This run uses the ASAP7 PDK with modified .lib files. The gates' delay, capacitance and power values were changed, so the results differ from those of the original ASAP7. The other PDK files (.lef, .gds, wire RC) are unchanged.

===== config.mk =====
export PLATFORM = asap7
export DESIGN_NAME = tff_count_seq
export DESIGN_NICKNAME = d
export VERILOG_FILES = /design/src/rtl/tff_seq_pkg.sv /design/src/rtl/tff_cell.sv /design/src/rtl/tff_count_seq.sv
export SDC_FILE = /design/constraint.sdc
export NUM_CORES = 1
export LEC_CHECK = 0
export BC_NLDM_LIB_FILES = /design/modified/asap7sc7p5t_AO_RVT_FF_nldm_211120.lib /design/modified/asap7sc7p5t_INVBUF_RVT_FF_nldm_220122.lib /design/modified/asap7sc7p5t_OA_RVT_FF_nldm_211120.lib /design/modified/asap7sc7p5t_SIMPLE_RVT_FF_nldm_211120.lib /design/modified/asap7sc7p5t_SEQ_RVT_FF_nldm_220123.lib
export BUFFER_PORTS_ARGS = -buffer_cell BUFx4_ASAP7_75t_R
export CAP_MARGIN = 5
export CORE_ASPECT_RATIO = 0.75
export CORE_MARGIN = 1
export CORE_UTILIZATION = 55
export CORNER = BC
export DETAILED_ROUTE_END_ITERATION = 10
export GPL_TIMING_DRIVEN = 0
export PLACE_DENSITY_LB_ADDON = 0.05
export SYNTH_ARGS = -nofsm -noshare
export SYNTH_HDL_FRONTEND = slang
export SYNTH_SLANG_ARGS = --single-unit

===== constraint.sdc =====
# times in ps, capacitances in fF
create_clock -name clk -period 330 [get_ports clk]
set_clock_uncertainty 15 [all_clocks]
set_input_delay 0 -clock clk [delete_from_list [all_inputs] [get_ports clk]]
set_output_delay 0 -clock clk [all_outputs]
set_load 2 [all_outputs]

===== src/rtl/tff_seq_pkg.sv =====
// tff_seq_pkg: shared state encoding and direction constants for the TFF count sequencer.
package tff_seq_pkg;

    typedef enum logic [1:0] {
        ST_IDLE  = 2'd0,
        ST_CLEAR = 2'd1,
        ST_RUN   = 2'd2,
        ST_DONE  = 2'd3
    } state_t;

    localparam logic DIR_UP = 1'b1;
    localparam logic DIR_DN = 1'b0;

endpackage


===== src/rtl/tff_cell.sv =====
// tff_cell: single T flip-flop with asynchronous active-low reset and complementary output.
module tff_cell (
    input  logic clk,
    input  logic rst_n,
    input  logic t,
    output logic q,
    output logic qb
);

    always_ff @(posedge clk or negedge rst_n) begin
        if (!rst_n) q <= 1'b0;
        else        q <= q ^ t;
    end

    assign qb = ~q;

endmodule


===== src/rtl/tff_count_seq.sv =====
// tff_count_seq: start/busy/done sequencer driving a toggle-only TFF bank as an up/down counter.
// Define TFF_SEQ_WRAP_EN for periodic mode (wrap at end value, done pulses once per period).
module tff_count_seq
    import tff_seq_pkg::*;
#(
    parameter int WIDTH = 4
) (
    input  logic             clk,
    input  logic             rst_n,
    input  logic             start,
    input  logic             stop,
    input  logic             dir,
    input  logic [WIDTH-1:0] limit,
    output logic [WIDTH-1:0] t_en,
    output logic [WIDTH-1:0] q,
    output logic             busy,
    output logic             done
);

    state_t           state, state_nx;
    logic             dir_r;
    logic [WIDTH-1:0] lim_r, start_val, end_val, up_t, dn_t, qb;
    logic             accept, at_end;

    for (genvar i = 0; i < WIDTH; i++) begin : g_cell
        tff_cell u_cell (.clk(clk), .rst_n(rst_n), .t(t_en[i]), .q(q[i]), .qb(qb[i]));
    end

    // Bit i toggles when all lower bits are 1 (up) or all 0 (down).
    assign up_t[0] = 1'b1;
    assign dn_t[0] = 1'b1;
    for (genvar i = 1; i < WIDTH; i++) begin : g_tog
        assign up_t[i] = &q[i-1:0];
        assign dn_t[i] = &qb[i-1:0];
    end

    assign start_val = (dir_r == DIR_UP) ? '0 : lim_r;
    assign end_val   = (dir_r == DIR_UP) ? lim_r : '0;
    assign at_end    = (q == end_val);
    assign accept    = start && (state == ST_IDLE || state == ST_DONE);
    assign busy      = (state == ST_CLEAR) || (state == ST_RUN);

    always_ff @(posedge clk or negedge rst_n) begin
        if (!rst_n) begin
            state <= ST_IDLE;
            dir_r <= DIR_DN;
            lim_r <= '0;
        end else begin
            state <= state_nx;
            if (accept) begin
                dir_r <= dir;
                lim_r <= limit;
            end
        end
    end

    always_comb begin
        state_nx = state;
        t_en     = '0;
        case (state)
            ST_IDLE:  state_nx = start ? ST_CLEAR : ST_IDLE;
            ST_CLEAR: begin
                t_en     = q ^ start_val;
                state_nx = stop ? ST_IDLE : ST_RUN;
            end
            ST_RUN: begin
                if (stop) state_nx = ST_IDLE;
                else if (at_end) begin
`ifdef TFF_SEQ_WRAP_EN
                    t_en = q ^ start_val;
`else
                    state_nx = ST_DONE;
`endif
                end else t_en = (dir_r == DIR_UP) ? up_t : dn_t;
            end
            ST_DONE:  state_nx = start ? ST_CLEAR : ST_DONE;
            default:  state_nx = ST_IDLE;
        endcase
    end

`ifdef TFF_SEQ_WRAP_EN
    assign done = (state == ST_RUN) && !stop && at_end;
`else
    assign done = (state == ST_DONE);
`endif

endmodule


===== asap7_excerpts/config.mk =====
# Some lines of asap7/config.mk
# A value set with ?= is a default, which the design's own settings replace.
export DONT_USE_CELLS          = *x1p*_ASAP7* *xp*_ASAP7*
export DONT_USE_CELLS          += SDF* ICG*
export PLACE_DENSITY ?= 0.60
export MIN_ROUTING_LAYER       ?= M2
export MIN_CLK_ROUTING_LAYER   ?= M4
export MAX_ROUTING_LAYER       ?= M7

===== asap7_excerpts/tech.lef =====
# Some lines of asap7/lef/asap7_tech_1x_201209.lef
LAYER M1
  TYPE ROUTING ;
  DIRECTION VERTICAL ;
  PITCH 0.036 ;
  WIDTH 0.018 ;
END M1
LAYER M2
  TYPE ROUTING ;
  DIRECTION HORIZONTAL ;
  WIDTH 0.018 ;
  PITCH 0.045 0.036 ;
END M2
LAYER M3
  TYPE ROUTING ;
  DIRECTION VERTICAL ;
  PITCH 0.036 ;
  WIDTH 0.018 ;
END M3
LAYER M4
  TYPE ROUTING ;
  DIRECTION HORIZONTAL ;
  PITCH 0.048 ;
  WIDTH 0.024 ;
END M4
LAYER M5
  TYPE ROUTING ;
  DIRECTION VERTICAL ;
  PITCH 0.048 ;
  WIDTH 0.024 ;
END M5
LAYER M6
  TYPE ROUTING ;
  DIRECTION HORIZONTAL ;
  PITCH 0.064 ;
  WIDTH 0.032 ;
END M6
LAYER M7
  TYPE ROUTING ;
  DIRECTION VERTICAL ;
  PITCH 0.064 ;
  WIDTH 0.032 ;
  TYPE ROUTING ;
  DIRECTION VERTICAL ;
END M7
# Some lines of asap7/lef/asap7sc7p5t_28_R_1x_220121a.lef
SITE asap7sc7p5t
  CLASS CORE ;
  SIZE 0.054 BY 0.270 ;
END asap7sc7p5t

===== asap7_excerpts/setRC.tcl =====
# Some lines of asap7/setRC.tcl
# Resistance in kohm and capacitance in fF, per um of wire. Final timing uses extracted values instead.
set_layer_rc -layer M2 -resistance 4.62311E-02 -capacitance 1.84542E-01
set_layer_rc -layer M3 -resistance 3.63251E-02 -capacitance 1.53955E-01
set_layer_rc -layer M4 -resistance 2.03083E-02 -capacitance 1.89434E-01
set_layer_rc -layer M5 -resistance 1.93005E-02 -capacitance 1.71593E-01
set_layer_rc -layer M6 -resistance 1.18619E-02 -capacitance 1.76146E-01
set_layer_rc -layer M7 -resistance 1.25311E-02 -capacitance 1.47030E-01
set_wire_rc -signal -resistance 3.23151E-02 -capacitance 1.73323E-01
set_wire_rc -clock -resistance 5.13971E-02 -capacitance 1.44549E-01

===== asap7_excerpts/modified/cells.lib =====
/* Modified .lib (not the original ASAP7 values) */
/* An excerpt, not the whole library; the values are the modified ones that the flow read. It holds,
   for a selection of cell families, the type with the most instances after synthesis. Some cells of
   the worst setup path after synthesis are included. Delay tables are given for some arcs of that
   path, cut to the rows and columns near its slews and loads. Of an arc's conditions, only those
   that set its delay on the path are kept. Further tables are examples, with their first few index
   points only. Units and nominal conditions, the same in each file, are given once. Everything else
   is left out. */
/* /design/modified/asap7sc7p5t_AO_RVT_FF_nldm_211120.lib (modified) */
library (asap7sc7p5t_AO_RVT_FF_nldm_211120) {
  delay_model : table_lookup;
  capacitive_load_unit (1,ff);
  leakage_power_unit : "1pW";
  time_unit : "1ps";
  voltage_unit : "1V";
  nom_voltage : 0.77;
  lu_table_template (delay_template_7x7_x1) {
    variable_1 : input_net_transition;
    variable_2 : total_output_net_capacitance;
  }
  cell (AO21x1_ASAP7_75t_R) {
    area : 0.08748;
    leakage_power () {
      value : 63.1516;
    }
    pin (Y) {
      direction : output;
      function : "(A1 * A2) + (B)";
      max_capacitance : 46.08;
    }
    pin (A1) {
      direction : input;
      capacitance : 0.452606;
      rise_capacitance : 0.452606;
      fall_capacitance : 0.446466;
    }
    pin (A2) {
      direction : input;
      capacitance : 0.462946;
      rise_capacitance : 0.462946;
      fall_capacitance : 0.462821;
    }
    pin (B) {
      direction : input;
      capacitance : 0.463158;
      rise_capacitance : 0.457577;
      fall_capacitance : 0.463158;
    }
  }
  cell (AO32x1_ASAP7_75t_R) {
    area : 0.11664;
    pin (Y) {
      direction : output;
      function : "(A1 * A2 * A3) + (B1 * B2)";
      max_capacitance : 46.08;
      timing () {
        related_pin : "B2";
        timing_sense : positive_unate;
        timing_type : combinational;
        when : "(A1 * A2 * !A3 * B1)";
        cell_fall (delay_template_7x7_x1) {
          index_1 ("10, 20");
          index_2 ("1.44, 2.88");
          values ( \
            "30.8155, 35.9114", \
            "34.6842, 39.8051" \
          );
        }
      }
    }
    pin (A1) {
      direction : input;
      capacitance : 0.405831;
      rise_capacitance : 0.402254;
      fall_capacitance : 0.405831;
    }
    pin (A2) {
      direction : input;
      capacitance : 0.342908;
      rise_capacitance : 0.342908;
      fall_capacitance : 0.340463;
    }
    pin (A3) {
      direction : input;
      capacitance : 0.377737;
      rise_capacitance : 0.377737;
      fall_capacitance : 0.375097;
    }
    pin (B1) {
      direction : input;
      capacitance : 0.354714;
      rise_capacitance : 0.354166;
      fall_capacitance : 0.354714;
    }
    pin (B2) {
      direction : input;
      capacitance : 0.323455;
      rise_capacitance : 0.323455;
      fall_capacitance : 0.319707;
    }
  }
}
/* /design/modified/asap7sc7p5t_INVBUF_RVT_FF_nldm_220122.lib (modified) */
library (asap7sc7p5t_INVBUF_RVT_FF_nldm_211120) {
  lu_table_template (delay_template_7x7_x1) {
    variable_1 : input_net_transition;
    variable_2 : total_output_net_capacitance;
  }
  power_lut_template (power_template_7x7_x1) {
    variable_1 : input_transition_time;
    variable_2 : total_output_net_capacitance;
  }
  cell (BUFx2_ASAP7_75t_R) {
    area : 0.0729;
    leakage_power () {
      value : 70.4527;
    }
    pin (Y) {
      direction : output;
      function : "A";
      max_capacitance : 92.16;
      internal_power () {
        related_pin : "A";
        rise_power (power_template_7x7_x1) {
          index_1 ("5, 10");
          index_2 ("1.44, 2.88, 5.76");
          values ( \
            "0.234319, 0.245013, 0.256362", \
            "0.227306, 0.236617, 0.247421" \
          );
        }
      }
    }
    pin (A) {
      direction : input;
      capacitance : 0.438552;
      rise_capacitance : 0.438552;
      fall_capacitance : 0.438297;
    }
  }
  cell (BUFx6f_ASAP7_75t_R) {
    area : 0.1458;
    pin (Y) {
      direction : output;
      function : "A";
      max_capacitance : 184.32;
      timing () {
        related_pin : "A";
        timing_sense : positive_unate;
        timing_type : combinational;
        cell_fall (delay_template_7x7_x1) {
          index_1 ("5, 10, 20");
          index_2 ("2.88, 5.76");
          values ( \
            "14.6942, 16.7492", \
            "16.84, 18.88", \
            "20.7152, 22.7867" \
          );
        }
      }
    }
    pin (A) {
      direction : input;
      capacitance : 1.0132;
      rise_capacitance : 1.0132;
      fall_capacitance : 1.01051;
    }
  }
  cell (INVx1_ASAP7_75t_R) {
    area : 0.04374;
    leakage_power () {
      value : 32.29;
    }
    pin (Y) {
      direction : output;
      function : "!A";
      max_capacitance : 46.08;
      timing () {
        related_pin : "A";
        timing_sense : negative_unate;
        timing_type : combinational;
        cell_rise (delay_template_7x7_x1) {
          index_1 ("5, 10, 20");
          index_2 ("0.72, 1.44");
          values ( \
            "5.97175, 8.24243", \
            "7.67116, 10.176", \
            "10.0762, 13.4033" \
          );
        }
      }
    }
    pin (A) {
      direction : input;
      capacitance : 0.519624;
      rise_capacitance : 0.519595;
      fall_capacitance : 0.519624;
    }
  }
}
/* /design/modified/asap7sc7p5t_OA_RVT_FF_nldm_211120.lib (modified) */
library (asap7sc7p5t_OA_RVT_FF_nldm_211120) {
  lu_table_template (delay_template_7x7_x1) {
    variable_1 : input_net_transition;
    variable_2 : total_output_net_capacitance;
  }
  cell (OAI21x1_ASAP7_75t_R) {
    area : 0.11664;
    leakage_power () {
      value : 64.1022;
    }
    pin (Y) {
      direction : output;
      function : "(!A1 * !A2) + (!B)";
      max_capacitance : 46.08;
      timing () {
        related_pin : "A1";
        timing_sense : negative_unate;
        timing_type : combinational;
        cell_rise (delay_template_7x7_x1) {
          index_1 ("5, 10, 20");
          index_2 ("0.72, 1.44");
          values ( \
            "10.8262, 13.5469", \
            "12.9639, 15.6419", \
            "16.5315, 19.8438" \
          );
        }
      }
    }
    pin (A1) {
      direction : input;
      capacitance : 1.18964;
      rise_capacitance : 1.18964;
      fall_capacitance : 1.17592;
    }
    pin (A2) {
      direction : input;
      capacitance : 1.03576;
      rise_capacitance : 1.03451;
      fall_capacitance : 1.03576;
    }
    pin (B) {
      direction : input;
      capacitance : 1.32373;
      rise_capacitance : 1.32314;
      fall_capacitance : 1.32373;
    }
  }
}
/* /design/modified/asap7sc7p5t_SIMPLE_RVT_FF_nldm_211120.lib (modified) */
library (asap7sc7p5t_SIMPLE_RVT_FF_nldm_250407) {
  lu_table_template (delay_template_7x7) {
    variable_1 : input_net_transition;
    variable_2 : total_output_net_capacitance;
  }
  power_lut_template (power_template_7x7) {
    variable_1 : input_transition_time;
    variable_2 : total_output_net_capacitance;
  }
  cell (AND2x2_ASAP7_75t_R) {
    area : 0.08748;
    cell_leakage_power : 53.9198;
    leakage_power () {
      value : 53.9198;
    }
    pin (Y) {
      direction : output;
      function : "(A * B)";
      max_capacitance : 92.16;
      timing () {
        related_pin : "A";
        timing_sense : positive_unate;
        timing_type : combinational;
        cell_rise (delay_template_7x7) {
          index_1 ("5, 10");
          index_2 ("1.44, 2.88, 5.76");
          values ( \
            "21.8431, 25.5833, 32.0351", \
            "23.3011, 27.0377, 33.481" \
          );
        }
      }
    }
    pin (A) {
      direction : input;
      capacitance : 0.508974;
      rise_capacitance : 0.508974;
      fall_capacitance : 0.498812;
    }
    pin (B) {
      direction : input;
      capacitance : 0.51931;
      rise_capacitance : 0.518525;
      fall_capacitance : 0.51931;
    }
  }
  cell (NAND2x1_ASAP7_75t_R) {
    area : 0.08748;
    cell_leakage_power : 48.195;
    leakage_power () {
      value : 48.195;
    }
    pin (Y) {
      direction : output;
      function : "(!A) + (!B)";
      max_capacitance : 46.08;
      timing () {
        related_pin : "A";
        timing_sense : negative_unate;
        timing_type : combinational;
        cell_rise (delay_template_7x7) {
          index_1 ("5, 10, 20");
          index_2 ("0.72, 1.44, 2.88");
          values ( \
            "10.5467, 13.2698, 18.563", \
            "12.7758, 15.5152, 20.8444", \
            "16.7202, 19.9796, 25.519" \
          );
        }
      }
    }
    pin (A) {
      direction : input;
      capacitance : 0.884764;
      rise_capacitance : 0.884764;
      fall_capacitance : 0.857154;
    }
    pin (B) {
      direction : input;
      capacitance : 0.886051;
      rise_capacitance : 0.884731;
      fall_capacitance : 0.886051;
    }
  }
  cell (NOR2x1_ASAP7_75t_R) {
    area : 0.08748;
    cell_leakage_power : 31.1936;
    leakage_power () {
      value : 31.1936;
    }
    pin (Y) {
      direction : output;
      function : "(!A * !B)";
      max_capacitance : 46.08;
      timing () {
        related_pin : "A";
        timing_sense : negative_unate;
        timing_type : combinational;
        cell_rise (delay_template_7x7) {
          index_1 ("5, 10");
          index_2 ("0.72, 1.44, 2.88");
          values ( \
            "11.3263, 14.4797, 20.6474", \
            "13.3608, 16.6148, 22.8134" \
          );
        }
      }
    }
    pin (A) {
      direction : input;
      capacitance : 1.04586;
      rise_capacitance : 1.01064;
      fall_capacitance : 1.04586;
    }
    pin (B) {
      direction : input;
      capacitance : 1.06002;
      rise_capacitance : 1.06002;
      fall_capacitance : 1.05814;
    }
  }
  cell (OR3x1_ASAP7_75t_R) {
    area : 0.08748;
    cell_leakage_power : 68.4383;
    leakage_power () {
      value : 68.4383;
    }
    pin (Y) {
      direction : output;
      function : "(A) + (B) + (C)";
      max_capacitance : 46.08;
    }
    pin (A) {
      direction : input;
      capacitance : 0.53603;
      rise_capacitance : 0.53603;
      fall_capacitance : 0.535023;
    }
    pin (B) {
      direction : input;
      capacitance : 0.502813;
      rise_capacitance : 0.493197;
      fall_capacitance : 0.502813;
    }
    pin (C) {
      direction : input;
      capacitance : 0.52994;
      rise_capacitance : 0.519194;
      fall_capacitance : 0.52994;
    }
  }
  cell (OR4x1_ASAP7_75t_R) {
    area : 0.10206;
    pin (Y) {
      direction : output;
      function : "(A) + (B) + (C) + (D)";
      max_capacitance : 46.08;
      timing () {
        related_pin : "D";
        timing_sense : positive_unate;
        timing_type : combinational;
        cell_fall (delay_template_7x7) {
          index_1 ("10, 20");
          index_2 ("0.72, 1.44, 2.88");
          values ( \
            "46.5021, 51.592, 59.9145", \
            "49.1681, 54.2719, 62.5941" \
          );
        }
      }
    }
    pin (A) {
      direction : input;
      capacitance : 0.538683;
      rise_capacitance : 0.538683;
      fall_capacitance : 0.537412;
    }
    pin (B) {
      direction : input;
      capacitance : 0.503189;
      rise_capacitance : 0.493758;
      fall_capacitance : 0.503189;
    }
    pin (C) {
      direction : input;
      capacitance : 0.502114;
      rise_capacitance : 0.491726;
      fall_capacitance : 0.502114;
    }
    pin (D) {
      direction : input;
      capacitance : 0.516963;
      rise_capacitance : 0.505669;
      fall_capacitance : 0.516963;
    }
  }
  cell (TIEHIx1_ASAP7_75t_R) {
    area : 0.04374;
    cell_leakage_power : 0.415126;
    leakage_power () {
      value : 0.415126;
    }
    pin (H) {
      direction : output;
      function : "1";
    }
  }
  cell (XNOR2x2_ASAP7_75t_R) {
    area : 0.16038;
    cell_leakage_power : 100.337;
    leakage_power () {
      value : 100.337;
    }
    pin (Y) {
      direction : output;
      function : "(A * B) + (!A * !B)";
      max_capacitance : 92.16;
      internal_power () {
        related_pin : "B";
        rise_power (power_template_7x7) {
          index_1 ("5, 10, 20");
          index_2 ("1.44, 2.88");
          values ( \
            "1.84501, 1.87413", \
            "1.82739, 1.85476", \
            "1.8167, 1.84463" \
          );
        }
      }
    }
    pin (A) {
      direction : input;
      capacitance : 1.07142;
      rise_capacitance : 1.06507;
      fall_capacitance : 1.07142;
    }
    pin (B) {
      direction : input;
      capacitance : 1.0042;
      rise_capacitance : 1.0042;
      fall_capacitance : 0.909035;
    }
  }
  cell (XOR2x1_ASAP7_75t_R) {
    area : 0.17496;
    pin (Y) {
      direction : output;
      function : "(A * !B) + (!A * B)";
      max_capacitance : 46.08;
      timing () {
        related_pin : "A";
        timing_sense : positive_unate;
        timing_type : combinational;
        when : "!B";
        cell_fall (delay_template_7x7) {
          index_1 ("10, 20");
          index_2 ("0.72, 1.44, 2.88");
          values ( \
            "25.7058, 27.8341, 31.3934", \
            "29.0255, 31.1422, 34.6985" \
          );
        }
      }
    }
    pin (A) {
      direction : input;
      capacitance : 1.68345;
      rise_capacitance : 1.68345;
      fall_capacitance : 1.67082;
    }
    pin (B) {
      direction : input;
      capacitance : 1.67995;
      rise_capacitance : 1.67995;
      fall_capacitance : 1.61916;
    }
  }
}
/* /design/modified/asap7sc7p5t_SEQ_RVT_FF_nldm_220123.lib (modified) */
library (asap7sc7p5t_SEQ_RVT_FF_nldm_220123) {
  lu_table_template (delay_template_7x7) {
    variable_1 : input_net_transition;
    variable_2 : total_output_net_capacitance;
  }
  power_lut_template (passive_power_template_7x1) {
    variable_1 : input_transition_time;
  }
  cell (DFFASRHQNx1_ASAP7_75t_R) {
    area : 0.37908;
    leakage_power () {
      value : 198.298;
    }
    pin (QN) {
      direction : output;
      function : "IQN";
      max_capacitance : 46.08;
      timing () {
        related_pin : "CLK";
        timing_sense : non_unate;
        timing_type : rising_edge;
        cell_fall (delay_template_7x7) {
          index_1 ("5, 10");
          index_2 ("0.72, 1.44, 2.88");
          values ( \
            "51.8618, 57.4258, 66.3944", \
            "54.0375, 59.6086, 68.5782" \
          );
        }
      }
    }
    pin (CLK) {
      direction : input;
      capacitance : 0.538373;
      rise_capacitance : 0.538373;
      fall_capacitance : 0.538165;
      internal_power () {
        when : "(!D * !RESETN * !SETN * !QN)";
        rise_power (passive_power_template_7x1) {
          index_1 ("5, 10");
          values ( \
            "0.424815, 0.418668" \
          );
        }
      }
    }
    pin (D) {
      direction : input;
      capacitance : 0.667069;
      rise_capacitance : 0.667069;
      fall_capacitance : 0.663947;
    }
    pin (RESETN) {
      direction : input;
      capacitance : 0.859113;
      rise_capacitance : 0.859113;
      fall_capacitance : 0.856324;
    }
    pin (SETN) {
      direction : input;
      capacitance : 1.24597;
      rise_capacitance : 1.24346;
      fall_capacitance : 1.24597;
    }
    ff (IQN,IQNN) {
      clear : "!SETN";
      clocked_on : "CLK";
      next_state : "!D";
      preset : "!RESETN";
    }
  }
}

# results with the modified .lib
After elaboration in Yosys (flattened, before gate mapping)
Index checks and enable logic that the tools add are counted.

cells by class
  equal/unequal tests = 5
  mux-type cells = 12
  reduce and logical (&&, ||, !) cells = 8
  bitwise logic cells = 8

operators by type and width
  cell                                           number
  2-to-1 mux 4 bit                               5
  2-to-1 mux 2 bit                               4
  one-hot mux 2 bit (4 select lines)             1
  one-hot mux 4 bit (2 select lines)             1
  AND reduction 3 bit                            2
  == test 2 bit, second input constant           2
  == test 4 bit                                  1
  AND reduction 2 bit                            2
  XOR 1 bit                                      4
  XOR 4 bit                                      1
  != test 3 bit, second input constant           1
  NOT 1 bit                                      3
  == test 2 x 1 -> 1 bit, second input constant  1
  logical NOT 2 bit                              1
  logical OR 1 bit                               2
  logical AND 1 bit                              1
  2-to-1 mux 1 bit                               1

storage, ports and cells
  logic and storage cells = 40
  register bits = 11
  output and inout bits = 10

Longest topological paths before layout
  word-level depth = 7
  mapped depth = 7
  gate-level depth less buffers = 5

By module
A second synthesis with hierarchy kept.

second synthesis, totals
  cell total of the unflattened synthesis = 94
  area, all modules = 12.218 um^2

modules (own cells, without submodules)
  module         seq. area each (um^2)  area each (um^2)  instances  cells an instance
  tff_count_seq  2.654                  9.652             1          78
  tff_cell       0.379                  0.642             4          4

Worst setup path after synthesis
No wires, ideal clock.

  kind = register to register
  from = register g_cell[1].u_cell.q
  to = register g_cell[0].u_cell.q
  period minus slack after synthesis = 285.9 ps
  stages on the path, launching flop included = 8
  required time = 292.8 ps
  setup slack = 44.1 ps
  path buffers = 2
  arrival time = 248.6 ps
  cells stage by stage = DFFASRHQNx1 BUFx12f XOR2x1 OR4x1 AO32x1 AO32x1 BUFx6f XNOR2x1

between the ends
  cells in the longest elaborated chain, start to end = 5

ends and longest elaborated chain
  what                                line                 text
  from (decl)                         tff_cell.sv:6        output logic q,
  from (signal assigned)              tff_cell.sv:12       else q <= q ^ t;
  == test 4 bit                       tff_count_seq.sv:39  assign at_end = (q == end_val);
  2-to-1 mux 4 bit                    tff_count_seq.sv:68  else if (at_end) begin
  2-to-1 mux 4 bit                    tff_count_seq.sv:67  if (stop) state_nx = ST_IDLE;
  one-hot mux 4 bit (2 select lines)  tff_count_seq.sv:60  case (state)
  named net g_cell[0].u_cell.t        tff_cell.sv:5        input logic t,
  XOR 1 bit                           tff_cell.sv:12
  to (signal assigned)                tff_cell.sv:12
  to (decl)                           tff_cell.sv:6

The timed path passes the listed nets, and every way through them passes these cells.
A chain may end at the register's enable or synchronous reset.

Worst setup path in the final report
  from = register lim_r[1]
  to = output port t_en[1]

between the ends
  cells in the longest elaborated chain, start to end = 5

ends and longest elaborated chain
  what                                    line                 text
  from (decl)                             tff_count_seq.sv:22  logic [WIDTH-1:0] lim_r, start_val, end_val, up_t, dn_t, qb;
  from (signal assigned)                  tff_count_seq.sv:52  lim_r <= limit;
  2-to-1 mux 4 bit                        tff_count_seq.sv:38  assign end_val = (dir_r == DIR_UP) ? lim_r : '0;
  == test 4 bit                           tff_count_seq.sv:39
  2-to-1 mux 4 bit                        tff_count_seq.sv:68
  2-to-1 mux 4 bit                        tff_count_seq.sv:67
  one-hot mux 4 bit (2 select lines) (*)  tff_count_seq.sv:60
  to (decl)                               tff_count_seq.sv:14  output logic [WIDTH-1:0] t_en,

Every way passes the cells marked *; elsewhere a longest branch is shown, timed or not.

Cells and area after synthesis, for the excerpt's cell types
cells by type
  library cell                   number  area (um^2)
  INVx1                          12      0.525
  DFFASRHQNx1                    11      4.170
  BUFx2                          10      0.729
  NOR2x1                         8       0.700
  AO21x1                         7       0.612
  BUFx6f                         6       0.875
  XNOR2x2                        5       0.802
  AO32x1                         5       0.583
  AND2x2                         4       0.350
  NAND2x1                        4       0.350
  OAI21x1                        3       0.350
  OR3x1                          3       0.262
  XOR2x1                         2       0.350
  OR4x1                          2       0.204
  TIEHIx1                        1       0.044
  types not in the excerpt (10)  15      2.289
  all cells                      98      13.195

Cell delays on the worst setup path before layout
No wires, ideal clock.

start of the path
  kind = register to register
  launch clock arrival = 0.0 ps

arcs
  library cell  arc        edges         input transition (ps)  fanout  load capacitance (fF)  arc delay (ps)  output arrival (ps)
  DFFASRHQNx1   CLK -> QN  rise -> fall  0.0                    1       1.97                   58.6            58.6
  BUFx12f       A -> Y     fall -> fall  31.2                   8       8.14                   25.3            83.8
  XOR2x1        A -> Y     fall -> fall  10.7                   1       0.52                   25.3            109.2
  OR4x1         D -> Y     fall -> fall  12.3                   1       0.32                   44.3            153.4
  AO32x1        B2 -> Y    fall -> fall  14.9                   5       2.05                   34.9            188.3
  AO32x1        B1 -> Y    fall -> fall  18.6                   1       1.01                   31.5            219.8
  BUFx6f        A -> Y     fall -> fall  12.6                   2       2.12                   17.3            237.1
  XNOR2x1       B -> Y     fall -> rise  6.7                    1       0.67                   11.6            248.6

at the end point
  arrival time = 248.6 ps
  required time = 292.8 ps
  setup slack = 44.1 ps

# results with the modified .lib
==> summary.txt <==
Detailed routing
  – DRT antenna net count: 0
  – WL final: 235 um
  – M2 wire length: 87 um
  – Drt initial violations: 25
  – DRC: 0
  – Routed M3 length: 115 um
  – Via count: 1035
  – Avg WL per Cell: 1.257 um
  – M4 wire len: 18 um
  – Via density: 5.535
  – First-pass detailed-route iteration total: 2

Critical path
  – Worst Path Required: 315 ps
  – Critical path arrival: 309 ps
  – CP delay by family, top: compound AO/OA/AOI/OAI gates
  – Reg2Reg Depth: 8
  – CP startpoint kind: flop
  – Cell mode on critical path: AO32x1
  – Crit-path cells: BUFx12, XOR2x1, OR4x1, AO32x1, AO32x1, BUFx3, BUFx4
  – Max incr delay on CP: 61 ps
  – Crit. End Element: output pin
  – Critical path buffers and inverters: 3
  – Critical path's slowest cell: DFFASRHQNx1
  – Critical path type: reg2out
  – Crit path max fanout: 5
  – Crit path depth: 7

STA
  – Max Clk Rate: 3.087 GHz
  – Min Hold Slack: 1.912 ps
  – Setup TNS: 0 ps
  – RSZ-0062 raised after global routing: yes
  – Worst Slack Setup Final: 6.057 ps
  – Period utilization: 0.9816
  – Slew Viols, Final: 0
  – Worst Tran Pin Value: 52.38 ps
  – Max-Slew Margin vs Limit: 0.8363
  – # setup viols final: 0
  – Hold Fails Final Rpt: 0
  – Minimum clock period: 323.9 ps

Run
  – Max Cap Viol: 0

Floorplan
  – Die width: 7.655 um
  – Initial Util: 0.5801
  – IO Pins: 19
  – Placeable core area: 22.74 um2
  – Die Ht: 6.241 um
  – Row cnt: 15
  – Die area: 47.77 um2

Final layout
  – Commonest non-fill, non-tap cell in the layout: BUFx2
  – Area growth, synth to finish: 40.33%
  – Leading cell types in the layout, fill and taps excluded: BUFx2 (31), BUFx4 (16), BUFx3 (13), INVx1 (12)
  – Design Area, Final: 18.52 um2
  – Share of cells above drive strength 1: 0.5096
  – # fillers: 108
  – Multi-input logic area: 6.094 um2
  – Antenna Cells: 0
  – Storage element area: 4.170 um2
  – Nets: 167

CTS
  – CTS tree: built
  – Root buffer cell: BUFx2
  – Clk sink count: 11
  – CTS clk-pin slew, worst paths: 22 ps
  – H-tree depth: 1
  – Max clock buf depth: 2
  – Worst skew pair latency: 39 ps
  – TritonCTS buffer count: 3

Placed design
  – Dpl ws: 27.95 ps
  – Area post-placement: 16.34 um2
  – DP Wirelength: 155.2 um
  – Final Wtd Congestion: 0.4934
  – Port Buffers: 18

Synth
  – Simple-Gate Fraction of Synth Area: 0.1569
  – Avg Inst Size Synth: 0.1346 um2
  – XOR/XNOR Fraction of Synth Area: 0.1403
  – Compound-gate portion of the synthesized area: 0.1646
  – Seq/Total Area, Yosys: 0.3160
  – Largest family of logic cells by synthesized area: buffers and inverters
  – Yosys warns: 1
  – Synth cell types: 25
  – Yosys reg bits: 11
  – Post-synthesis adder-cell area fraction: 0
  – Synthesized area: 13.20 um2
  – Gate Count Post-Synth: 98

Power
  – Pwr Total: 0.6564 mW
  – Cell Pwr Density: 35450 nW/um2
  – Peak supply drop: 15230 uV
  – Leakage: 8.500 nW

Worst hold path
  – Hold Crit Class: in2reg
  – Worst hold path stage count: 5

Global route
  – Pin count of the biggest net entering global routing: 12
  – GRT overflow: 0
  – First-pass GRT wire length: 409 um
  – Vias in the first global route: 998
  – Tot GR Track Use: 0.06951

Outcome
  – Status: completed
-- Yosys cell counts --
cell type | number | area share
AND2x2 | 4 | 0.027
AND3x1 | 1 | 0.0066
AO21x1 | 7 | 0.046
AO221x1 | 1 | 0.011
AO32x1 | 5 | 0.044
AOI21x1 | 1 | 0.0088
BUFx12f | 2 | 0.040
BUFx2 | 10 | 0.055
BUFx4f | 2 | 0.018
BUFx6f | 6 | 0.066
DFFASRHQNx1 | 11 | 0.32
INVx1 | 12 | 0.040
NAND2x1 | 4 | 0.027
NOR2x1 | 8 | 0.053
OA211x2 | 1 | 0.0088
OA21x2 | 1 | 0.0077
OAI21x1 | 3 | 0.027
OAI22x1 | 1 | 0.011
OR3x1 | 3 | 0.020
OR4x1 | 2 | 0.015
OR5x1 | 1 | 0.0088
TIEHIx1 | 1 | 0.0033
XNOR2x1 | 4 | 0.053
XNOR2x2 | 5 | 0.061
XOR2x1 | 2 | 0.027
-- registers in the layout (all words and copies together) (netlist names) --
| signal | count |
|---|---|
| state | 2 |
| g_cell.u_cell.q | 4 |
| lim_r | 4 |
| dir_r | 1 |
-- power by group --
part / switching (mW) / internal (mW) / total (mW) / leakage, nW
Clock: 0.0183 / 0.0219 / 0.0402 / 0.185
Combinational: 0.163 / 0.324 / 0.487 / 6.98
Sequential: 0.0154 / 0.114 / 0.129 / 1.34
Total: 0.196 / 0.460 / 0.656 / 8.50
-- metal layers --
layer | share of wire | track usage | up-vias
M7 | 0 | 0 | -
M2 | 0.37 | 0.1346 | 564
M1 | - | - | 401
M5 | 0.055 | 0.03269 | 0
M3 | 0.49 | 0.1429 | 55
M4 | 0.077 | 0.03120 | 15
M6 | 0 | 0 | 0
-- per-stage QoR --
stage	instances	util
floorplan	108	-
global placement	156	0.7186
detailed placement	156	0.7186
CTS	186	0.8077
global route	187	0.8141
finish	187	0.8141
-- final timing paths --
kind                                         startpoint                           end  slack, ps
max reg2reg                        lim_r[1]$_DFFE_PN0P_          state[0]$_DFFE_PN0P_         14
max in group asynchronous                         rst_n  g_cell[2].u_cell.q$_DFF_PN0_        280
max                                lim_r[1]$_DFFE_PN0P_                       t_en[1]          6
min in group asynchronous                         rst_n  g_cell[0].u_cell.q$_DFF_PN0_          5
min                                                stop          state[1]$_DFFE_PN0P_          2
min reg2reg                g_cell[3].u_cell.q$_DFF_PN0_  g_cell[3].u_cell.q$_DFF_PN0_         53
-- worst min-delay path, stage by stage --
cell	delay, ps
BUFx2	12
BUFx4	20
INVx1	7
AO21x1	17
AO21x1	17
-- layout make-up --
class / count / area share
tie: 11 / 0.02598
sequential: 11 / 0.2252
clock buffer: 4 / 0.01811
timing repair buffer: 50 / 0.2346
tap: 30 / 0.04724
buffer: 15 / 0.09134
multi-input combinational: 54 / 0.3291
inverter: 12 / 0.02835
-- cells by family (layout without fill, tap and decap cells) --
family,Yosys count,after routing
buf+inv,32,81
other cells,1,11
compound gates,20,20
xor+xnor,11,11
simple gates,23,23
flops,11,11
-- repair_timing --
item / CTS / global route
setup endpoints to repair: 4 / 4
hold buffers: 22 / 0
hold endpoints to repair: 18 / 0
gates resized for setup: 4 / 3
pin swaps: 8 / 5
setup buffers: 8 / 2
cloned: 0 / 0
(Power assumes the default switching activity.)
